This run uses the IHP SG13G2 PDK with a modified .lib file. The gates' delay, capacitance and power values were changed, so the results differ from those of the original IHP SG13G2. The other PDK files (.lef, .gds, wire RC) are unchanged.

## src/rtl/mem_dump_fsm_pkg.sv

```systemverilog
// mem_dump_fsm_pkg: state encoding and word/byte framing constants shared by the dump and loader FSMs
package mem_dump_fsm_pkg;
    localparam int BYTES_PER_WORD = 4;
    localparam int ADDR_STEP = 4;
    typedef enum logic [3:0] {
        IDLE       = 4'd0,
        SEND_COUNT = 4'd1,
        WAIT_COUNT = 4'd2,
        READ_REQ   = 4'd3,
        READ_WAIT  = 4'd4,
        SEND_BYTE  = 4'd5,
        WAIT_TX    = 4'd6,
        NEXT_WORD  = 4'd7,
        SEND_CSUM  = 4'd8,
        WAIT_CSUM  = 4'd9,
        DONE       = 4'd10
    } state_t;
endpackage

```

## src/rtl/mem_dump_fsm_word_byte_shifter.sv

```systemverilog
// word_byte_shifter: holds one memory word and exposes its top byte, shifting left one byte per strobe
module word_byte_shifter #(
    parameter int DATA_WIDTH = 32,
    parameter int BYTE_WIDTH = 8
) (
    input  logic                  clk,
    input  logic                  arst_n,
    input  logic                  load,
    input  logic [DATA_WIDTH-1:0] load_data,
    input  logic                  shift,
    output logic [BYTE_WIDTH-1:0] top_byte
);
    logic [DATA_WIDTH-1:0] word;
    always_ff @(posedge clk or negedge arst_n) begin
        if (!arst_n) word <= '0;
        else if (load) word <= load_data;
        else if (shift) word <= word << BYTE_WIDTH;
    end
    assign top_byte = word[DATA_WIDTH-1 -: BYTE_WIDTH];
endmodule

```

## src/rtl/mem_dump_fsm.sv

```systemverilog
// mem_dump_fsm: reads n_words memory words and streams count byte + MSB-first data bytes to the UART TX.
// Define MEM_DUMP_CHECKSUM_EN to append an XOR checksum trailer byte over the data bytes.
module mem_dump_fsm
    import mem_dump_fsm_pkg::*;
#(
    parameter int DATA_WIDTH = 32,
    parameter int BYTE_WIDTH = 8,
    parameter int ADDR_WIDTH = 8
) (
    input  logic                  clk,
    input  logic                  arst_n,
    input  logic                  start,
    input  logic [BYTE_WIDTH-1:0] n_words,
    output logic                  rd_en,
    output logic [ADDR_WIDTH-1:0] rd_addr,
    input  logic [DATA_WIDTH-1:0] rd_data,
    output logic [BYTE_WIDTH-1:0] tx_data,
    output logic                  tx_start,
    input  logic                  tx_done,
    output logic                  busy,
    output logic                  dump_done
);
    localparam logic [1:0] LAST_BYTE = 2'(BYTES_PER_WORD - 1);
`ifdef MEM_DUMP_CHECKSUM_EN
    localparam state_t TAIL = SEND_CSUM;
`else
    localparam state_t TAIL = DONE;
`endif

    state_t                state_reg, state_next;
    logic [BYTE_WIDTH-1:0] count_reg, word_idx, top_byte;
    logic [ADDR_WIDTH-1:0] addr_reg;
    logic [1:0]            byte_idx;
    logic                  last_word, shift;

    assign last_word = (word_idx + BYTE_WIDTH'(1)) == count_reg;
    assign shift = (state_reg == WAIT_TX) && tx_done;

    word_byte_shifter #(.DATA_WIDTH(DATA_WIDTH), .BYTE_WIDTH(BYTE_WIDTH)) u_shifter (
        .clk      (clk),
        .arst_n   (arst_n),
        .load     (state_reg == READ_WAIT),
        .load_data(rd_data),
        .shift    (shift),
        .top_byte (top_byte)
    );

    always_ff @(posedge clk or negedge arst_n) begin
        if (!arst_n) begin
            state_reg <= IDLE;
            count_reg <= '0;
            word_idx  <= '0;
            addr_reg  <= '0;
            byte_idx  <= '0;
        end else begin
            state_reg <= state_next;
            case (state_reg)
                IDLE: if (start) begin
                    count_reg <= n_words;
                    word_idx  <= '0;
                    addr_reg  <= '0;
                end
                READ_WAIT: byte_idx <= '0;
                WAIT_TX: if (tx_done && byte_idx != LAST_BYTE) byte_idx <= byte_idx + 2'd1;
                NEXT_WORD: begin
                    word_idx <= word_idx + BYTE_WIDTH'(1);
                    addr_reg <= addr_reg + ADDR_WIDTH'(ADDR_STEP);
                end
                default: ;
            endcase
        end
    end

`ifdef MEM_DUMP_CHECKSUM_EN
    logic [BYTE_WIDTH-1:0] csum_reg;
    always_ff @(posedge clk or negedge arst_n) begin
        if (!arst_n) csum_reg <= '0;
        else if (state_reg == IDLE && start) csum_reg <= '0;
        else if (shift) csum_reg <= csum_reg ^ top_byte;
    end
`endif

    always_comb begin
        state_next = state_reg;
        case (state_reg)
            IDLE:       state_next = start ? SEND_COUNT : IDLE;
            SEND_COUNT: state_next = WAIT_COUNT;
            WAIT_COUNT: if (tx_done) state_next = (count_reg == '0) ? TAIL : READ_REQ;
            READ_REQ:   state_next = READ_WAIT;
            READ_WAIT:  state_next = SEND_BYTE;
            SEND_BYTE:  state_next = WAIT_TX;
            WAIT_TX:    if (tx_done) state_next = (byte_idx == LAST_BYTE) ? NEXT_WORD : SEND_BYTE;
            NEXT_WORD:  state_next = last_word ? TAIL : READ_REQ;
`ifdef MEM_DUMP_CHECKSUM_EN
            SEND_CSUM:  state_next = WAIT_CSUM;
            WAIT_CSUM:  if (tx_done) state_next = DONE;
`endif
            DONE:       state_next = IDLE;
            default:    state_next = IDLE;
        endcase
    end

    // Outputs decode from registered state only, so no input reaches an output combinationally
    always_comb begin
        tx_data = '0;
        if (state_reg inside {SEND_COUNT, WAIT_COUNT}) tx_data = count_reg;
        else if (state_reg inside {SEND_BYTE, WAIT_TX}) tx_data = top_byte;
`ifdef MEM_DUMP_CHECKSUM_EN
        else if (state_reg inside {SEND_CSUM, WAIT_CSUM}) tx_data = csum_reg;
`endif
    end

    assign rd_en     = state_reg == READ_REQ;
    assign rd_addr   = rd_en ? addr_reg : '0;
    assign tx_start  = state_reg inside {SEND_COUNT, SEND_BYTE, SEND_CSUM};
    assign busy      = state_reg != IDLE;
    assign dump_done = state_reg == DONE;
endmodule

```

## config.mk

```make
export PLATFORM = ihp-sg13g2
export DESIGN_NAME = mem_dump_fsm
export DESIGN_NICKNAME = d
export VERILOG_FILES = /design/src/rtl/mem_dump_fsm_pkg.sv /design/src/rtl/mem_dump_fsm_word_byte_shifter.sv /design/src/rtl/mem_dump_fsm.sv
export SDC_FILE = /design/constraint.sdc
export NUM_CORES = 1
export LEC_CHECK = 0
export ABC_CLOCK_PERIOD_IN_PS = 1000
export BUFFER_PORTS_ARGS = -buffer_cell sg13g2_buf_2
export CAP_MARGIN = 30
export CORE_ASPECT_RATIO = 1.75
export CORE_MARGIN = 17
export CORE_UTILIZATION = 35
export DETAILED_ROUTE_END_ITERATION = 10
export LIB_FILES = /design/modified/sg13g2_stdcell_typ_1p20V_25C.lib
export PLACE_DENSITY = 0.68
export SYNTH_ARGS = -nofsm -noshare
export SYNTH_HDL_FRONTEND = slang
export SYNTH_SLANG_ARGS = --single-unit
```

## constraint.sdc

```tcl
create_clock -name clk -period 1 [get_ports clk]
set_input_delay 0.2 -clock clk [delete_from_list [all_inputs] [get_ports clk]]
set_output_delay 0.2 -clock clk [all_outputs]
set_load 0.01 [all_outputs]
```

## ihp-sg13g2_excerpts/config.mk

```make
# From ihp-sg13g2/config.mk (excerpt)
# The design's config.mk overrides what is set with ?=.
export DONT_USE_CELLS += \
sg13g2_lgcp_1 \
sg13g2_sighold \
sg13g2_slgcp_1 \
sg13g2_dfrbp_2
export CORE_MARGIN ?= 17.5
export PLACE_DENSITY ?= 0.65
export MIN_ROUTING_LAYER    ?= Metal2
export MAX_ROUTING_LAYER    ?= Metal5
```

## ihp-sg13g2_excerpts/tech.lef

```lef
# From ihp-sg13g2/lef/sg13g2_tech.lef (excerpt)
LAYER Metal1
  TYPE ROUTING ;
  DIRECTION HORIZONTAL ;
  PITCH 0.42 ;
  WIDTH 0.16 ;
END Metal1
LAYER Metal2
  TYPE ROUTING ;
  DIRECTION VERTICAL ;
  PITCH 0.48 ;
  WIDTH 0.20 ;
END Metal2
LAYER Metal3
  TYPE ROUTING ;
  DIRECTION HORIZONTAL ;
  PITCH 0.42 ;
  WIDTH 0.20 ;
END Metal3
LAYER Metal4
  TYPE ROUTING ;
  DIRECTION VERTICAL ;
  PITCH 0.48 ;
  WIDTH 0.20 ;
END Metal4
LAYER Metal5
  TYPE ROUTING ;
  DIRECTION HORIZONTAL ;
  PITCH 0.42 ;
  WIDTH 0.20 ;
END Metal5
# From ihp-sg13g2/lef/sg13g2_stdcell.lef (excerpt)
SITE CoreSite
  CLASS CORE ;
  SIZE 0.48 BY 3.78 ;
END CoreSite
```

## ihp-sg13g2_excerpts/setRC.tcl

```tcl
# From ihp-sg13g2/setRC.tcl (excerpt)
# kohm/um and pF/um, for estimates until the routed wires are extracted.
set_layer_rc -layer Metal2 -resistance 2.53519E-03 -capacitance 1.69121E-04
set_layer_rc -layer Metal3 -resistance 1.54329E-03 -capacitance 1.82832E-04
set_layer_rc -layer Metal4 -resistance 6.31424E-04 -capacitance 1.66454E-04
set_layer_rc -layer Metal5 -resistance 6.84051E-04 -capacitance 8.57431E-05
set_wire_rc -signal -resistance 2.07259E-03 -capacitance 1.73072E-04
set_wire_rc -clock -resistance 2.48603E-03 -capacitance 1.44812E-04
```

## ihp-sg13g2_excerpts/modified/cells.lib

```liberty
/* modified .lib (not the original values) */
/* Excerpt of the modified library that the flow read. Cells: for some kinds of gate, the type with
   the most instances after synthesis of run 1. It also covers part of the worst setup path after
   synthesis of run 1. Delay tables are given for some arcs of that path, cut to the rows and
   columns near its slews and loads. Further tables are examples, with their first few index points
   only. Everything else is left out. */
/* /design/modified/sg13g2_stdcell_typ_1p20V_25C.lib (modified) */
library (sg13g2_stdcell_typ_1p20V_25C) {
  delay_model : table_lookup;
  capacitive_load_unit (1,pf);
  leakage_power_unit : "1pW";
  time_unit : "1ns";
  voltage_unit : "1V";
  nom_voltage : 1.2;
  power_lut_template (POWER_7x7ds1) {
    variable_1 : input_transition_time;
    variable_2 : total_output_net_capacitance;
  }
  lu_table_template (TIMING_DELAY_7x7ds1) {
    variable_1 : input_net_transition;
    variable_2 : total_output_net_capacitance;
  }
  power_lut_template (passive_POWER_7x1ds1) {
    variable_1 : input_transition_time;
  }
  cell (sg13g2_a21oi_1) {
    area : 9.072;
    cell_leakage_power : 177.439;
    pin (Y) {
      direction : "output";
      function : "!((A1*A2)+B1)";
      timing () {
        related_pin : "A1";
        timing_sense : negative_unate;
        timing_type : combinational;
        cell_rise (TIMING_DELAY_7x7ds1) {
          index_1 ("0.0186, 0.0966");
          index_2 ("0.001, 0.0234");
          values ( \
            "0.0375282, 0.142962", \
            "0.0581182, 0.16893" \
          );
        }
      }
      internal_power () {
        related_pin : "B1";
        rise_power (POWER_7x7ds1) {
          index_1 ("0.0186, 0.0966, 0.174");
          index_2 ("0.001, 0.0234, 0.039");
          values ( \
            "0.00229297, 0.00275047, 0.00270826", \
            "0.00223219, 0.00249601, 0.00254512", \
            "0.00238965, 0.00241774, 0.00247858" \
          );
        }
      }
    }
    pin (A1) {
      direction : "input";
      capacitance : 0.00286322;
    }
    pin (A2) {
      direction : "input";
      capacitance : 0.00289702;
    }
    pin (B1) {
      direction : "input";
      capacitance : 0.00273438;
    }
  }
  cell (sg13g2_and2_1) {
    area : 9.072;
    cell_leakage_power : 271.092;
    pin (X) {
      direction : "output";
      function : "(A*B)";
      timing () {
        related_pin : "A";
        timing_sense : positive_unate;
        timing_type : combinational;
        cell_rise (TIMING_DELAY_7x7ds1) {
          index_1 ("0.0186, 0.0966");
          index_2 ("0.001, 0.0234");
          values ( \
            "0.0483972, 0.0986099", \
            "0.0718957, 0.122819" \
          );
        }
      }
    }
    pin (A) {
      direction : "input";
      capacitance : 0.00266969;
    }
    pin (B) {
      direction : "input";
      capacitance : 0.00266293;
    }
  }
  cell (sg13g2_buf_1) {
    area : 7.2576;
    cell_leakage_power : 142.309;
    pin (X) {
      direction : "output";
      function : "A";
    }
    pin (A) {
      direction : "input";
      capacitance : 0.00201442;
    }
  }
  cell (sg13g2_buf_16) {
    area : 45.36;
    pin (X) {
      direction : "output";
      function : "A";
      timing () {
        related_pin : "A";
        timing_sense : positive_unate;
        timing_type : combinational;
        cell_fall (TIMING_DELAY_7x7ds1) {
          index_1 ("0.0186, 0.0966");
          index_2 ("0.001, 0.3744, 0.624");
          values ( \
            "0.052392, 0.107535, 0.137209", \
            "0.0831303, 0.139347, 0.168948" \
          );
        }
      }
    }
    pin (A) {
      direction : "input";
      capacitance : 0.0151744;
    }
  }
  cell (sg13g2_dfrbpq_1) {
    area : 48.9888;
    cell_leakage_power : 735.143;
    pin (Q) {
      direction : "output";
      function : "IQ";
      timing () {
        related_pin : "CLK";
        timing_sense : non_unate;
        timing_type : rising_edge;
        cell_fall (TIMING_DELAY_7x7ds1) {
          index_1 ("0.0186, 0.0966");
          index_2 ("0.001, 0.0234");
          values ( \
            "0.120342, 0.163112", \
            "0.149677, 0.192545" \
          );
        }
      }
    }
    pin (CLK) {
      direction : "input";
      capacitance : 0.00249271;
      internal_power () {
        rise_power (passive_POWER_7x1ds1) {
          index_1 ("0.0186, 0.0966, 0.174");
          values ( \
            "0.0112677, 0.0108737, 0.0109006" \
          );
        }
      }
    }
    pin (D) {
      direction : "input";
      capacitance : 0.00127766;
    }
    pin (RESET_B) {
      direction : "input";
      capacitance : 0.00457799;
    }
    ff (IQ,IQN) {
      clear : "RESET_B'";
      clocked_on : "CLK";
      next_state : "D";
    }
  }
  cell (sg13g2_inv_1) {
    area : 5.4432;
    cell_leakage_power : 98.915;
    pin (Y) {
      direction : "output";
      function : "!(A)";
      timing () {
        related_pin : "A";
        timing_sense : negative_unate;
        timing_type : combinational;
        cell_rise (TIMING_DELAY_7x7ds1) {
          index_1 ("0.0186, 0.0966, 0.174");
          index_2 ("0.001, 0.0234, 0.039");
          values ( \
            "0.013984, 0.0577299, 0.0871332", \
            "0.0270867, 0.0866177, 0.117193", \
            "0.0336323, 0.1095, 0.143641" \
          );
        }
      }
    }
    pin (A) {
      direction : "input";
      capacitance : 0.00324022;
    }
  }
  cell (sg13g2_mux2_1) {
    area : 18.144;
    cell_leakage_power : 492.678;
    pin (X) {
      direction : "output";
      function : "(!S*A0)+(S*A1)";
      timing () {
        related_pin : "A1";
        timing_sense : positive_unate;
        timing_type : combinational;
        cell_fall (TIMING_DELAY_7x7ds1) {
          index_1 ("0.0186, 0.0966");
          index_2 ("0.001, 0.0234");
          values ( \
            "0.0969935, 0.171768", \
            "0.128675, 0.204437" \
          );
        }
      }
      internal_power () {
        related_pin : "S";
        rise_power (POWER_7x7ds1) {
          index_1 ("0.0186, 0.0966");
          index_2 ("0.001, 0.0234");
          values ( \
            "0.00635374, 0.00662016", \
            "0.0062898, 0.00654271" \
          );
        }
      }
    }
    pin (A0) {
      direction : "input";
      capacitance : 0.00244688;
    }
    pin (A1) {
      direction : "input";
      capacitance : 0.00253846;
    }
    pin (S) {
      direction : "input";
      capacitance : 0.00444427;
    }
  }
  cell (sg13g2_nand2_1) {
    area : 7.2576;
    cell_leakage_power : 132.43;
    pin (Y) {
      direction : "output";
      function : "!(A*B)";
    }
    pin (A) {
      direction : "input";
      capacitance : 0.00323224;
    }
    pin (B) {
      direction : "input";
      capacitance : 0.00333549;
    }
  }
  cell (sg13g2_nand2b_2) {
    area : 14.5152;
    pin (Y) {
      direction : "output";
      function : "!(!A_N*B)";
      timing () {
        related_pin : "A_N";
        timing_sense : positive_unate;
        timing_type : combinational;
        cell_fall (TIMING_DELAY_7x7ds1) {
          index_1 ("0.0186, 0.0966");
          index_2 ("0.001, 0.0468, 0.078");
          values ( \
            "0.0656866, 0.146822, 0.19888", \
            "0.0954619, 0.176772, 0.228897" \
          );
        }
      }
    }
    pin (A_N) {
      direction : "input";
      capacitance : 0.00246364;
    }
    pin (B) {
      direction : "input";
      capacitance : 0.00628954;
    }
  }
  cell (sg13g2_nor2_1) {
    area : 7.2576;
    cell_leakage_power : 112.776;
    pin (Y) {
      direction : "output";
      function : "!(A+B)";
    }
    pin (A) {
      direction : "input";
      capacitance : 0.00337515;
    }
    pin (B) {
      direction : "input";
      capacitance : 0.00324016;
    }
  }
  cell (sg13g2_nor3_2) {
    area : 16.3296;
    pin (Y) {
      direction : "output";
      function : "!(A+B+C)";
      timing () {
        related_pin : "C";
        timing_sense : negative_unate;
        timing_type : combinational;
        cell_rise (TIMING_DELAY_7x7ds1) {
          index_1 ("0.0186, 0.0966");
          index_2 ("0.001, 0.0468");
          values ( \
            "0.0509277, 0.278879", \
            "0.0764801, 0.311123" \
          );
        }
      }
    }
    pin (A) {
      direction : "input";
      capacitance : 0.00639326;
    }
    pin (B) {
      direction : "input";
      capacitance : 0.0063845;
    }
    pin (C) {
      direction : "input";
      capacitance : 0.00618475;
    }
  }
  cell (sg13g2_o21ai_1) {
    area : 9.072;
    cell_leakage_power : 236.817;
    pin (Y) {
      direction : "output";
      function : "!((A1+A2)*B1)";
      timing () {
        related_pin : "A1";
        timing_sense : negative_unate;
        timing_type : combinational;
        cell_rise (TIMING_DELAY_7x7ds1) {
          index_1 ("0.0186, 0.0966");
          index_2 ("0.001, 0.0234");
          values ( \
            "0.05481, 0.183374", \
            "0.0781856, 0.209946" \
          );
        }
      }
    }
    pin (A1) {
      direction : "input";
      capacitance : 0.00320297;
    }
    pin (A2) {
      direction : "input";
      capacitance : 0.00317357;
    }
    pin (B1) {
      direction : "input";
      capacitance : 0.00304915;
    }
  }
  cell (sg13g2_or2_1) {
    area : 9.072;
    cell_leakage_power : 144.768;
    pin (X) {
      direction : "output";
      function : "(A+B)";
      timing () {
        related_pin : "A";
        timing_sense : positive_unate;
        timing_type : combinational;
        cell_rise (TIMING_DELAY_7x7ds1) {
          index_1 ("0.0186, 0.0966");
          index_2 ("0.001, 0.0234, 0.039");
          values ( \
            "0.0450934, 0.0978728, 0.132619", \
            "0.0748243, 0.128022, 0.162811" \
          );
        }
      }
    }
    pin (A) {
      direction : "input";
      capacitance : 0.00266625;
    }
    pin (B) {
      direction : "input";
      capacitance : 0.00248089;
    }
  }
  cell (sg13g2_tielo) {
    area : 7.2576;
    cell_leakage_power : 101.234;
    pin (L_LO) {
      direction : "output";
      function : "0";
    }
  }
  cell (sg13g2_xor2_1) {
    area : 14.5152;
    cell_leakage_power : 190.362;
    pin (X) {
      direction : "output";
      function : "(A^B)";
      timing () {
        related_pin : "A";
        timing_sense : non_unate;
        timing_type : combinational;
        cell_rise (TIMING_DELAY_7x7ds1) {
          index_1 ("0.0186, 0.0966, 0.174");
          index_2 ("0.001, 0.0234");
          values ( \
            "0.0458064, 0.14872", \
            "0.0681249, 0.174538", \
            "0.081783, 0.196271" \
          );
        }
      }
    }
    pin (A) {
      direction : "input";
      capacitance : 0.00620489;
    }
    pin (B) {
      direction : "input";
      capacitance : 0.00554646;
    }
  }
}
```

(results with the modified .lib)
======== After elaboration in Yosys (flattened, before gate mapping) ========
Cells that the tools add are included.
word-level totals
  output and inout bits ................... 20
  bits of input ports ..................... 44
  word-level logic and storage cells ...... 57
  bits in registers ....................... 62
cells by class
  reductions and logical operators ........ 15
  $add $sub $neg .......................... 3
  mux-type cells .......................... 17
  equality and inequality tests ........... 16
operator list
  cell                 count
  $mux 32              2
  $mux 8               4
  $pmux 4 s8           1
  $pmux 8 s2           2
  $eq 4x3->1 const B   4
  $mux 4               4
  $ne 2x2->1 const B   5
  $reduce_bool 2->1    5
  $add 8x1->8 const B  1
  $add 8x3->8 const B  1
  $eq 4x2->1 const B   2
  $eq 4x4->1 const B   2
  $eq 8x8->1           1
  $logic_not 8->1      1
  $reduce_and 2->1     4
  $eq 4x1->1 const B   1
  $logic_not 4->1      1
  $mux 2               2
  $pmux 2 s2           1
  $reduce_bool 4->1    1
  $reduce_bool 3->1    1
  $add 2x1->2 const B  1
  $eq 2x2->1 const B   1
  $logic_and 1x1->1    2
  $mux 1               1

======== Depth between registers and ports, before layout ========
Gate-level depths: netlist of run 1.
  word-level depth ........................ 4
  gate-level depth with buffers ........... 8
  depth with buffers taken out ............ 5

======== By module ========
Synthesis of run 1 repeated with hierarchy kept, for this count alone.
unflattened totals
  cell total of the unflattened synthesis .. 330
  area, all modules ....................... 6134.4 µm²
modules (own cells, without submodules)
  module             instances  cells an instance  area an instance (µm²)  sequential area each (µm²)
  mem_dump_fsm       1          209                3206.0                  1371.7
  word_byte_shifter  1          121                2928.4                  1567.6

======== Least setup slack after synthesis of run 1 ========
OpenSTA, ideal clock, no wires.
  path type ............................... register to register
  from .................................... reg state_reg[3]
  to ...................................... reg u_shifter.word[11]
  path slack .............................. -0.038 ns
  required time ........................... 0.905 ns
  setup time .............................. 0.095 ns
  buffers on the path ..................... 2
  period minus slack after synthesis ...... 1.038 ns
  arrival ................................. 0.943 ns
  stages on the path, launching flop included .. 7
  path through ............................ dfrbpq_1 > buf_16 > nand2b_2 > nor3_2 > buf_8 > mux2_1 > mux2_1
on the way
  word-level cells in the longest chain between the ends .. 3
  elaborated cells on any way between the ends .. 5
  those cells by class .................... 2 x eq/ne; 1 x mux; 2 x reduce/logical
ends and longest elaborated chain
  what                         RTL line                              text
  start, declared              mem_dump_fsm.sv:30                    state_t state_reg, state_next;
  start signal, assigned       mem_dump_fsm.sv:56                    state_reg <= state_next;
  $eq 4x3->1                   mem_dump_fsm.sv:37                    assign shift = (state_reg == WAIT_TX) && tx_done;
  $logic_and 1x1->1            mem_dump_fsm.sv:37
  $reduce_bool 2->1 (no line)  --
  end signal, assigned         mem_dump_fsm_word_byte_shifter.sv:16  else if (load) word <= load_data;
  end signal, assigned         mem_dump_fsm_word_byte_shifter.sv:17  else if (shift) word <= word << BYTE_WIDTH;
  end, declared                mem_dump_fsm_word_byte_shifter.sv:13  logic [DATA_WIDTH-1:0] word;
Parallel ways exist; a longest one is shown, timed or not.
A chain may end at the register's enable or synchronous reset.

======== Final worst setup path of run 1 ========
  from .................................... reg state_reg[3]
  to ...................................... reg u_shifter.word[15]
Same word-level chain as after synthesis.

======== The excerpt's cells in the synthesized netlist of run 1 ========
cells by type
  library cell                   count  area (µm²)
  dfrbpq_1                       60     2939.3
  mux2_1                         55     997.9
  nor2_1                         24     174.2
  a21oi_1                        21     190.5
  nand2_1                        17     123.4
  o21ai_1                        16     145.2
  inv_1                          12     65.3
  and2_1                         9      81.6
  buf_1                          9      65.3
  xor2_1                         6      87.1
  or2_1                          3      27.2
  buf_16                         1      45.4
  nor3_2                         1      16.3
  nand2b_2                       1      14.5
  tielo                          1      7.3
  types not in the excerpt (19)  80     919.6
  all cells                      316    5900.1

======== Cell delays on the worst setup path before layout of run 1 ========
OpenSTA, ideal clock, no wires.
launch
  path type ............................... register to register
  clock arrival at the launching flip-flop .. 0.0000 ns
arc by arc
  library cell  arc       edges         input slew (ns)  fanout  output load (pF)  cell delay (ns)
  dfrbpq_1      CLK to Q  rise to fall  0.0000           1       0.0149            0.1399
  buf_16        A to X    fall to fall  0.0424           9       0.0266            0.0656
  nand2b_2      A_N to Y  fall to fall  0.0181           5       0.0210            0.1009
  nor3_2        C to Y    fall to rise  0.0621           6       0.0367            0.2457
  buf_8         A to X    rise to rise  0.2882           10      0.0448            0.1354
  mux2_1        S to X    rise to fall  0.0389           1       0.0025            0.1517
  mux2_1        A1 to X   fall to fall  0.0337           1       0.0013            0.1041
end of the path
  arrival ................................. 0.9433 ns
  required time ........................... 0.9052 ns
  path slack .............................. -0.0382 ns

(results with the modified .lib)
==> qor.yml, run 1 <==
power:
  leakage_nw: 970
  vdd_drop_max_v: 0.0134
  p_per_area_mw_per_mm2: 1650
  power_w: 0.0133
grt:
  grt_max_degree: 17
  grt_overflow: 0
  use_metal4_pct: 0.138
  grt_use_total_pct: 6.49
  use_metal2_pct: 17.9
  antenna_found_initial: 0
  top_usage_layer: "Metal2"
  grt.metal3_usage_pct: 9.06
  grt_pass1_wl_um: 18900
  grt_pass1_vias: 2750
sta:
  tightest_slew_ns: 0.213
  skew_ns: 0.00935
  relSlewSlack_pct: 91.5
  finalSetupViolCount: 17
  drv_fanout: 1
  finalCriticalPeriod_ns: 1.05
  setup_ws_ns: -0.0469
  holdWs_ns: 0.110
  rsz0062_at_grt: "yes"
  hold_violations: 0
  fmax_mhz: 955
  fin_crit_sh_pct: 105
  finalMaxSlewViolations: 0
detailed_routing:
  drtAntennaViolNets: 0
  wl_metal4_um: 539
  wl_um: 12400
  wl_metal2_um: 6960
  first_pass_iters: 4
  avgRoutedWirePerCell_um: 27.0
  vias: 2700
  viasPerCell: 5.88
  wl_metal3_um: 4910
  drc: 0
  drt-initial-drc-count: 139
yosys:
  synth-seq-cells: 60
  yosysTopAreaCell: "dfrbpq_1"
  yosysWarningCount: 1
  synth_top_cell_area_share_pct: 49.8
  synth_xor_xnor_area_share_pct: 2.21
  ys_top_cells_by_count: "60 x dfrbpq_1, 55 x mux2_1, 24 x nor2_1"
  synth.area.mux_share_pct: 17.6
  synth_cells: 316
  syn_area_mm2: 0.00590
  syn_area_per_cell_um2: 18.7
  yosysMostFrequentCell: "dfrbpq_1"
  ys_types: 34
  synth_comb_area_leader: "multiplexers"
  ys.flop_type: "dfrbpq_1"
  synth_compound_area_share_pct: 9.04
  ys_seq_area_share_pct: 49.8
  synth_simple_gate_area_share_pct: 15.2
  ys_top_cells_by_area: "dfrbpq_1 50%, mux2_1 17%, a21oi_1 3.2%"
worst_setup_path:
  crit_type: "flip-flop to flip-flop"
  r2r_end: "u_shifter.word[15]$_DFFE_PN0P_"
  reg2reg_from: "state_reg[3]$_DFFE_PN0P_"
  crit_start: "state_reg[3]$_DFFE_PN0P_"
  crit_fanout: 8
  critPathCaptureType: "flip-flop"
  crit_family: "buffers and inverters"
  reg2reg_depth: 8
  required_ns: 1.13
  reg2reg_setup_slack_ns: -0.05
  slowest_stage: "dfrbpq_2"
  critPathMaxStageDelay_ns: 0.15
  path_cells: "buf_1, nand2b_2, nor3_2, buf_8, buf_2, buf_8, mux2_1, mux2_1"
  cp.arrival_ns: 1.18
  path_buf_inv: 4
  startpoint_type: "flip-flop"
placed_design:
  place_area_mm2: 0.00663
  dpl_worst_slack_ns: -0.00217
  port_buffers: 61
  hpwlAfterDp_um: 9370
  gp_congestion: 0.521
floorplan:
  dieWidth_um: 132
  initial_core_util_pct: 36.4
  num_rows: 44
  n_tap_cell: 0
  chipHeight_um: 206
  dieArea_mm2: 0.0272
  core_area_mm2: 0.0162
  boundaryPins: 64
final_layout:
  multiInputGateArea_mm2: 0.00273
  seqCellArea_mm2: 0.00295
  final_core_util_pct: 49.6
  largest_register_ff_count: 32
  syn_to_final_growth_pct: 36.1
  design_area_mm2: 0.00803
  diodes: 0
  fillers: 927
  drive_above_1_share_pct: 34.4
  fin_nets: 490
cts:
  cts_hold_buf: 0
  clkSinkCount: 60
  numCtsBuffers: 17
  path_clk_slew_ns: 0.02
  cts_buffer_depth: 2
  clkLatencyLatePin_ns: 0.23
  cts_tree: "built"
  clockRootBuffer: "buf_8"
  htreeDepth: 4
status:
  status: "complete, but fails checks"
  violations: "fanout limit, setup timing"
hold_path:
  hold_class: "primary input to flip-flop"
  worstHoldStart: "start"
  whs_path_depth: 2
  hold-path-endpoint: "addr_reg[6]$_DFFE_PN0P_"
job:
  maxCapViolations: 0
-- area by class of cell --
| type | instances | area share, % |
|---|---|---|
| clock buffers | 32 | 10.8 |
| tie cells | 2 | 0.181 |
| flip-flops and latches | 60 | 36.7 |
| multi-input cells | 220 | 34.0 |
| inverters | 12 | 0.836 |
| repair buffers | 133 | 17.5 |
-- through the flow --
| step | TNS (ns) | instances |
|---|---|---|
| after floorplan | -0.637 | 317 |
| after global placement | 0 | 403 |
| after detailed placement | -0.00217 | 403 |
| after CTS | -0.221 | 447 |
| after global routing | -1.98 | 459 |
| final | -0.371 | 459 |
-- per-layer routing --
layer   vias to the layer above  share of wire, %
Metal5                        -                 0
Metal2                     1209                56
Metal4                        0               4.3
Metal3                       67                40
Metal1                     1424                 -
-- where the power goes --
part | total [W] | internal, W | switching [W]
Combinational | 0.00406 | 0.00230 | 0.00175
Sequential | 0.00523 | 0.00472 | 0.000506
Clock | 0.00400 | 0.00314 | 0.000858
Total | 0.0133 | 0.0102 | 0.00312
-- layout by cell type (no fill, tap or decap), drive strengths merged --
cell / netlist / routed
a221oi: 5 / 5
inv: 12 / 12
buf: 23 / 165
a21o: 3 / 3
nand3b: 1 / 1
a21oi: 21 / 21
nand3: 7 / 7
dfrbpq: 60 / 60
tielo: 1 / 2
nor4: 5 / 5
nor3: 7 / 7
nor2b: 12 / 12
and4: 3 / 3
nand4: 2 / 2
mux2: 57 / 57
or2: 3 / 3
and2: 9 / 9
a22oi: 8 / 8
xnor2: 3 / 3
o21ai: 16 / 16
xor2: 6 / 6
or4: 1 / 1
nor2: 25 / 25
nand2b: 8 / 8
nand2: 17 / 17
or3: 1 / 1
-- worst max-delay path by stage --
stage | endpoint | slack, ns | cells after the start
after global routing | u_shifter.word[13]$_DFFE_PN0P_ | -0.1 | 8
after CTS | rd_addr[3] | -0.04 | 6
final | u_shifter.word[15]$_DFFE_PN0P_ | -0.05 | 8
after global placement | state_reg[0]$_DFFE_PN0P_ | 0.02 | 5
after floorplan | u_shifter.word[11]$_DFFE_PN0P_ | -0.03 | 6
after detailed placement | u_shifter.word[9]$_DFFE_PN0P_ | -0.002 | 6
-- what timing repair did --
action,in CTS,in global routing
pin swaps,12,11
setup buffers,12,12
endpoints found under the setup margin,19,39
gates resized for setup,30,34
-- kinds of logic (layout without fill, tap and decap cells) --
family / Yosys count / count (layout)
flip-flops: 60 / 60
buffers and inverters: 35 / 177
other: 1 / 2
AND/OR/NAND/NOR: 101 / 101
AO/OA/AOI/OAI: 53 / 53
multiplexers: 57 / 57
XOR/XNOR: 9 / 9
(Power assumes the default switching activity.)
==> inputs of run 2 (changes only) <==
- CORE_ASPECT_RATIO: 1.75 -> 0.8
(results with the modified .lib)
==> run 2 against run 1 <==
  * The run still ends with fanout limit, setup timing unresolved
  * Non-clock buffer count shrank 2
  * Count of clock-buffer cells in the layout did not move
  * Flip-flop and latch count unchanged
  * Clock skew about the same
  * Highest routed layer unchanged
  * Critical endpoint is now busy
==> qor.yml, run 2 (synthesized netlist as in run 1, its figures left out) <==
hold_path:
  whs_path_depth: 2  # unchanged
  hold_class: "primary input to flip-flop"
worst_setup_path:
  reg2reg_depth: 7  # -1
  cp.arrival_ns: 0.83  # -0.35 ns
  critPathMaxStageDelay_ns: 0.17  # +0.02 ns
  crit_fanout: 4  # -4
  required_ns: 0.80  # -0.33 ns
  startpoint_type: "flip-flop"
  path_buf_inv: 4  # unchanged
  critPathCaptureType: "output port"
  cp_common_cell: "buf_2"
  path_cells: "buf_2, nor4_2, buf_2, inv_1, buf_2"
  crit_family: "buffers and inverters"
  slowest_stage: "nor4_2"
  crit_type: "flip-flop to output port"
  cp.depth: 5  # -3
floorplan:
  boundaryPins: 64  # unchanged
  n_tap_cell: 0  # unchanged
  dieWidth_um: 179  # +36%
  num_rows: 30  # -32%
  core_area_mm2: 0.0164  # +1.1%
  initial_core_util_pct: 36.0  # -0.40 points
  chipHeight_um: 150  # -27%
  dieArea_mm2: 0.0269  # -1.1%
sta:
  finalSetupViolCount: 7  # -10
  fmax_mhz: 974  # +1.9%
  finalMaxSlewViolations: 0  # unchanged
  rsz0062_at_grt: "yes"
  drv_fanout: 1  # unchanged
  fin_crit_sh_pct: 103  # -2.0 points
  finalCriticalPeriod_ns: 1.03  # -0.0197 ns
  hold_violations: 0  # unchanged
  relSlewSlack_pct: 91.2  # -0.28 points
  skew_ns: 0.00906  # -0.000291 ns
  tightest_slew_ns: 0.220  # +0.00696 ns
  setup-tns-final_ns: -0.0470  # +0.324 ns
  setup_ws_ns: -0.0272  # +0.0197 ns
status:
  violations: "fanout limit, setup timing"
  status: "complete, but fails checks"
grt:
  grt_overflow: 0  # unchanged
  grt_use_total_pct: 6.07  # -0.42 points
  grt_max_degree: 17  # unchanged
  antenna_found_initial: 0  # unchanged
  grt_pass1_vias: 2775  # +0.91%
  grt_pass1_wl_um: 18200  # -3.8%
cts:
  clockRootBuffer: "buf_8"
  path_clk_slew_ns: 0.02  # about the same
  clkLatencyLatePin_ns: 0.23  # about the same
  cts_tree: "built"
  cts_buffer_depth: 2  # unchanged
  clkSinkCount: 60  # unchanged
  htreeDepth: 4  # unchanged
  numCtsBuffers: 17  # unchanged
detailed_routing:
  wl_metal2_um: 6390  # -8.1%
  vias: 2599  # -3.7%
  wl_metal3_um: 5090  # +3.7%
  first_pass_iters: 4  # unchanged
  wl_um: 11700  # -5.6%
  drc: 0  # unchanged
  drt-initial-drc-count: 133  # -4.3%
  viasPerCell: 5.69  # -3.3%
  wl_metal4_um: 228  # -58%
  drtAntennaViolNets: 0  # unchanged
  avgRoutedWirePerCell_um: 25.6  # -5.1%
final_layout:
  largest_register_ff_count: 32  # unchanged
  diodes: 0  # unchanged
  stdcell_count: 457  # -0.44%
  fillers: 923  # -0.43%
  syn_to_final_growth_pct: 34.8
  final_common_cell: "buf_2"
  final_cell_mix: "81 x buf_2, 55 x mux2_1, 55 x dfrbpq_1"
  seqCellArea_mm2: 0.00295  # about the same
  drive_above_1_share_pct: 32.6  # -1.8 points
  multiInputGateArea_mm2: 0.00272  # -0.47%
  fin_nets: 488  # -0.41%
placed_design:
  port_buffers: 61  # unchanged
  gp_congestion: 0.475  # -8.7%
  hpwlAfterDp_um: 8870  # -5.4%
  place_inst: 405  # +0.50%
power:
  leakage_nw: 1000  # +3.3%
  p_per_area_mw_per_mm2: 1650  # -0.28%
  vdd_drop_max_v: 0.0164  # +22%
job:
  maxCapViolations: 0  # unchanged
[run 2: cell count changes in the layout (fill, tap and decap cells not counted), moves of 2 or more]
| cell | before | now |
|---|---|---|
| buf_4 | 2 | 4 |
| buf_1 | 43 | 50 |
| nor3_2 | 4 | 2 |
| buf_16 | 16 | 18 |
| buf_8 | 18 | 10 |
| nor3_1 | 3 | 5 |
| buf_2 | 86 | 81 |
[run 2: report_power, final]
part           switching [W]  internal (W)  total (W)
sequential          0.000497       0.00472    0.00522
combinational        0.00171       0.00218    0.00389
clock               0.000862       0.00314    0.00400
[run 2: metal layers]
metal / GRT usage [%] / vias to the layer above / part of all wire, %
Metal5: 0 / - / 0
Metal4: 0 / 0 / 1.9
Metal3: 9.78 / 42 / 43
Metal2: 15.1 / 1142 / 55
Metal1: - / 1415 / -
[run 2: cell type report]
| cell class | count | area share [%] |
|---|---|---|
| Inverter | 12 | 0.821 |
| Timing Repair Buffer | 131 | 16.9 |
| Clock buffer | 32 | 10.9 |
| Multi-Input combinational cell | 220 | 34.2 |
| Sequential cell | 60 | 37.1 |
| Tie cell | 2 | 0.182 |
[run 2: timing repair]
item | in CTS | in global routing
hold buffers | 0 | 0
gates resized for setup | 31 | 31
pin swaps | 9 | 5
setup endpoints to repair | 16 | 55
gates cloned | 0 | 0
setup buffers | 11 | 10
[run 2: path summary, 6_finish.rpt]
kind | end | startpoint | slack (ns)
setup / recovery | busy | state_reg[2]$_DFFE_PN0P_ | -0.03
hold / removal | addr_reg[6]$_DFFE_PN0P_ | start | 0.11
setup reg to reg | u_shifter.word[9]$_DFFE_PN0P_ | state_reg[3]$_DFFE_PN0P_ | 0.03
hold reg to reg | word_idx[7]$_DFFE_PN0P_ | word_idx[7]$_DFFE_PN0P_ | 0.24
max in group asynchronous | addr_reg[3]$_DFFE_PN0P_ | arst_n | 0.55
min in group asynchronous | u_shifter.word[29]$_DFFE_PN0P_ | arst_n | 0.17
[run 2: metrics by stage]
| stage | util (%) | instance area, um^2 | setup WS (ns) | hold slack (ns) | power, W |
|---|---|---|---|---|---|
| after floorplan | - | 5910 | -0.0307 | 0.208 | 0.00732 |
| after global placement | 40.3 | 6600 | 0.0554 | 0.227 | 0.00820 |
| after detailed placement | 40.3 | 6600 | 0.00593 | 0.232 | 0.00831 |
| after CTS | 47.2 | 7730 | -0.0167 | 0.0987 | 0.0128 |
| after global routing | 48.5 | 7950 | -0.0758 | 0.0953 | 0.0137 |
| final | 48.5 | 7950 | -0.0272 | 0.106 | 0.0131 |
[run 2: worst reg2reg max path: cells and delay by family, from the launching register on]
kind | cells | stage delay (ns)
and+or+nand+nor | 2 | 0.21
DFF | 1 | 0.14
muxes | 2 | 0.29
buffers and inverters | 3 | 0.23
==> inputs of run 3 (changes only) <==
--- a/config.mk
+++ b/config.mk
@@ -12,4 +12,5 @@
 export CORE_MARGIN = 17
 export CORE_UTILIZATION = 35
+export CTS_CLUSTER_SIZE = 7
 export DETAILED_ROUTE_END_ITERATION = 10
 export LIB_FILES = /design/modified/sg13g2_stdcell_typ_1p20V_25C.lib
==> constraint.sdc (replaced) <==
create_clock -name clk -period 1 [get_ports clk]
set_input_delay 0.1 -clock clk [delete_from_list [all_inputs] [get_ports clk]]
set_output_delay 0.1 -clock clk [all_outputs]
set_load 0.01 [all_outputs]
(results with the modified .lib)
==> run 3 against run 2 <==
  * The run ends with fanout limit unresolved
  * Flip-flop and latch count unchanged
  * Non-clock buffer count shrank 14
  * Global-route usage shrank 0.096 points
  * Largest power group unchanged
  * Clock skew fell by 0.0049 ns
  * First-iteration DRC count is 9.0% higher
  * Sequential power about the same
  * Critical endpoint is now tx_data[6]
  * Power is 5.2% lower
  * Fmax up 6.0%
  * Cell area shrank 4.2%
==> qor.yml, run 3 (synthesized netlist as in run 1, its figures left out) <==
status:
  status: "complete, but fails checks"
  violations: "fanout limit"
grt:
  grt_use_total_pct: 5.97  # -0.096 points
  use_metal2_pct: 15.0  # -0.051 points
  antenna_found_initial: 0  # unchanged
  grt_pass1_vias: 2679  # -3.5%
  grt_overflow: 0  # unchanged
  grt.metal3_usage_pct: 9.48  # -0.30 points
  top_usage_layer: "Metal2"
  grt_max_degree: 17  # unchanged
  use_metal4_pct: 0  # unchanged
  grt_pass1_wl_um: 17600  # -3.2%
sta:
  fmax_mhz: 1030  # +6.0%
  fin_crit_sh_pct: 96.9  # -5.8 points
  rsz0062_at_grt: "yes"
  skew_ns: 0.00412  # -0.00493 ns
  relSlewSlack_pct: 91.8  # +0.54 points
  holdWs_ns: 0.0138  # -0.0923 ns
  setup-tns-final_ns: 0  # +0.0470 ns
  finalMaxSlewViolations: 0  # unchanged
  tightest_slew_ns: 0.207  # -0.0136 ns
  drv_fanout: 1  # unchanged
  hold_violations: 0  # unchanged
  finalSetupViolCount: 0  # -7
  finalCriticalPeriod_ns: 0.969  # -0.0579 ns
final_layout:
  diodes: 0  # unchanged
  design_area_mm2: 0.00762  # -4.2%
  final_common_cell: "buf_2"
  drive_above_1_share_pct: 27.3  # -5.3 points
  largest_register_ff_count: 32  # unchanged
  fin_nets: 474  # -2.9%
  final_core_util_pct: 46.5  # -2.0 points
  syn_to_final_growth_pct: 29.2
  final_cell_mix: "82 x buf_2, 56 x dfrbpq_1, 55 x mux2_1"
cts:
  cts_tree: "built"
  clkSinkCount: 60  # unchanged
  clockRootBuffer: "buf_8"
  clkLatencyLatePin_ns: 0.22  # about the same
  cts_buffer_depth: 2  # unchanged
  numCtsBuffers: 17  # unchanged
  path_clk_slew_ns: 0.02  # about the same
  htreeDepth: 4  # unchanged
floorplan:
  core_area_mm2: 0.0164  # unchanged
  num_rows: 30  # unchanged
  dieArea_mm2: 0.0269  # unchanged
  n_tap_cell: 0  # unchanged
  initial_core_util_pct: 36.0  # unchanged
  chipHeight_um: 150  # unchanged
  dieWidth_um: 179  # unchanged
  boundaryPins: 64  # unchanged
detailed_routing:
  vias: 2550  # -1.9%
  drt-initial-drc-count: 145  # +9.0%
  first_pass_iters: 4  # unchanged
  drc: 0  # unchanged
  wl_um: 11400  # -2.4%
  viasPerCell: 5.76  # +1.2%
  avgRoutedWirePerCell_um: 25.8  # +0.64%
  drtAntennaViolNets: 0  # unchanged
worst_setup_path:
  critPathMaxStageDelay_ns: 0.17  # about the same
  reg2reg_setup_slack_ns: 0.06  # +0.03 ns
  critPathCaptureType: "output port"
  path_buf_inv: 1  # -3
  path_cells: "nand2b_1, a21o_2, nor2_1, buf_2"
  startpoint_type: "flip-flop"
  crit_type: "flip-flop to output port"
  required_ns: 0.90  # +0.10 ns
  slowest_stage: "dfrbpq_2"
  crit_fanout: 8  # +4
  cp.arrival_ns: 0.87  # +0.04 ns
  crit_family: "simple AND/OR/NAND/NOR gates"
placed_design:
  port_buffers: 61  # unchanged
  place_area_mm2: 0.00661  # +0.14%
  hpwlAfterDp_um: 8970  # +1.2%
  gp_congestion: 0.474  # -0.21%
power:
  p_per_area_mw_per_mm2: 1630  # -1.0%
  leakage_nw: 1020  # +2.0%
  vdd_drop_max_v: 0.0127  # -22%
hold_path:
  hold_class: "primary input to flip-flop"
job:
  maxCapViolations: 0  # unchanged
[run 3: cell types whose count changed in the layout (fill, tap and decap cells not counted), sizes merged]
cell | previous run | this run
dlygate4sd3 | 0 | 1
buf | 163 | 148
[run 3: layout make-up]
type | count | area (um^2)
clock buffers | 32 | 865
fillers | 966 | 8760
inverters | 12 | 65.3
multi-input cells | 220 | 2660
flip-flops and latches | 60 | 2950
tie cells | 2 | 14.5
repair buffers | 117 | 1070
[run 3: power breakdown]
group	internal (W)	switching, W
logic	0.00170	0.00154
registers	0.00472	0.000475
clock network	0.00314	0.000858
[run 3: metal layers]
metal / routed length [um] / up-vias
Metal2: 6280 / 1120
Metal5: 0 / -
Metal1: - / 1390
Metal4: 141 / 0
Metal3: 5010 / 40
[run 3: final timing paths]
check / from / to / cells past startpoint
max: state_reg[0]$_DFFE_PN0P_ / tx_data[6] / 4
min: rd_data[6] / u_shifter.word[6]$_DFFE_PN0P_ / 3
max reg2reg: state_reg[2]$_DFFE_PN0P_ / count_reg[3]$_DFFE_PN0P_ / 5
min reg2reg: state_reg[3]$_DFFE_PN0P_ / state_reg[1]$_DFFE_PN0P_ / 1
max in group asynchronous: arst_n / u_shifter.word[19]$_DFFE_PN0P_ / 3
min in group asynchronous: arst_n / count_reg[7]$_DFFE_PN0P_ / 1
[run 3: what timing repair did]
| item | CTS | global route |
|---|---|---|
| endpoints found under the hold margin | 1 | 0 |
| endpoints found under the setup margin | 16 | 16 |
| pin swaps | 0 | 7 |
| hold buffers | 1 | 0 |
| setup buffers | 1 | 2 |
| gates resized for setup | 9 | 14 |
[run 3: tightest hold or removal path: stages]
cell,delay [ns]
buf_2,0.05
a22oi_1,0.04
inv_1,0.02
[run 3: per-stage QoR]
step / power, W / cells / setup slack, ns
floorplan: 0.00732 / 317 / -0.0307
global placement: 0.00817 / 408 / 0.0546
detailed placement: 0.00826 / 408 / 0.0281
CTS: 0.0124 / 442 / 0.00224
global route: 0.0131 / 443 / -0.0194
finish: 0.0124 / 443 / 0.0308
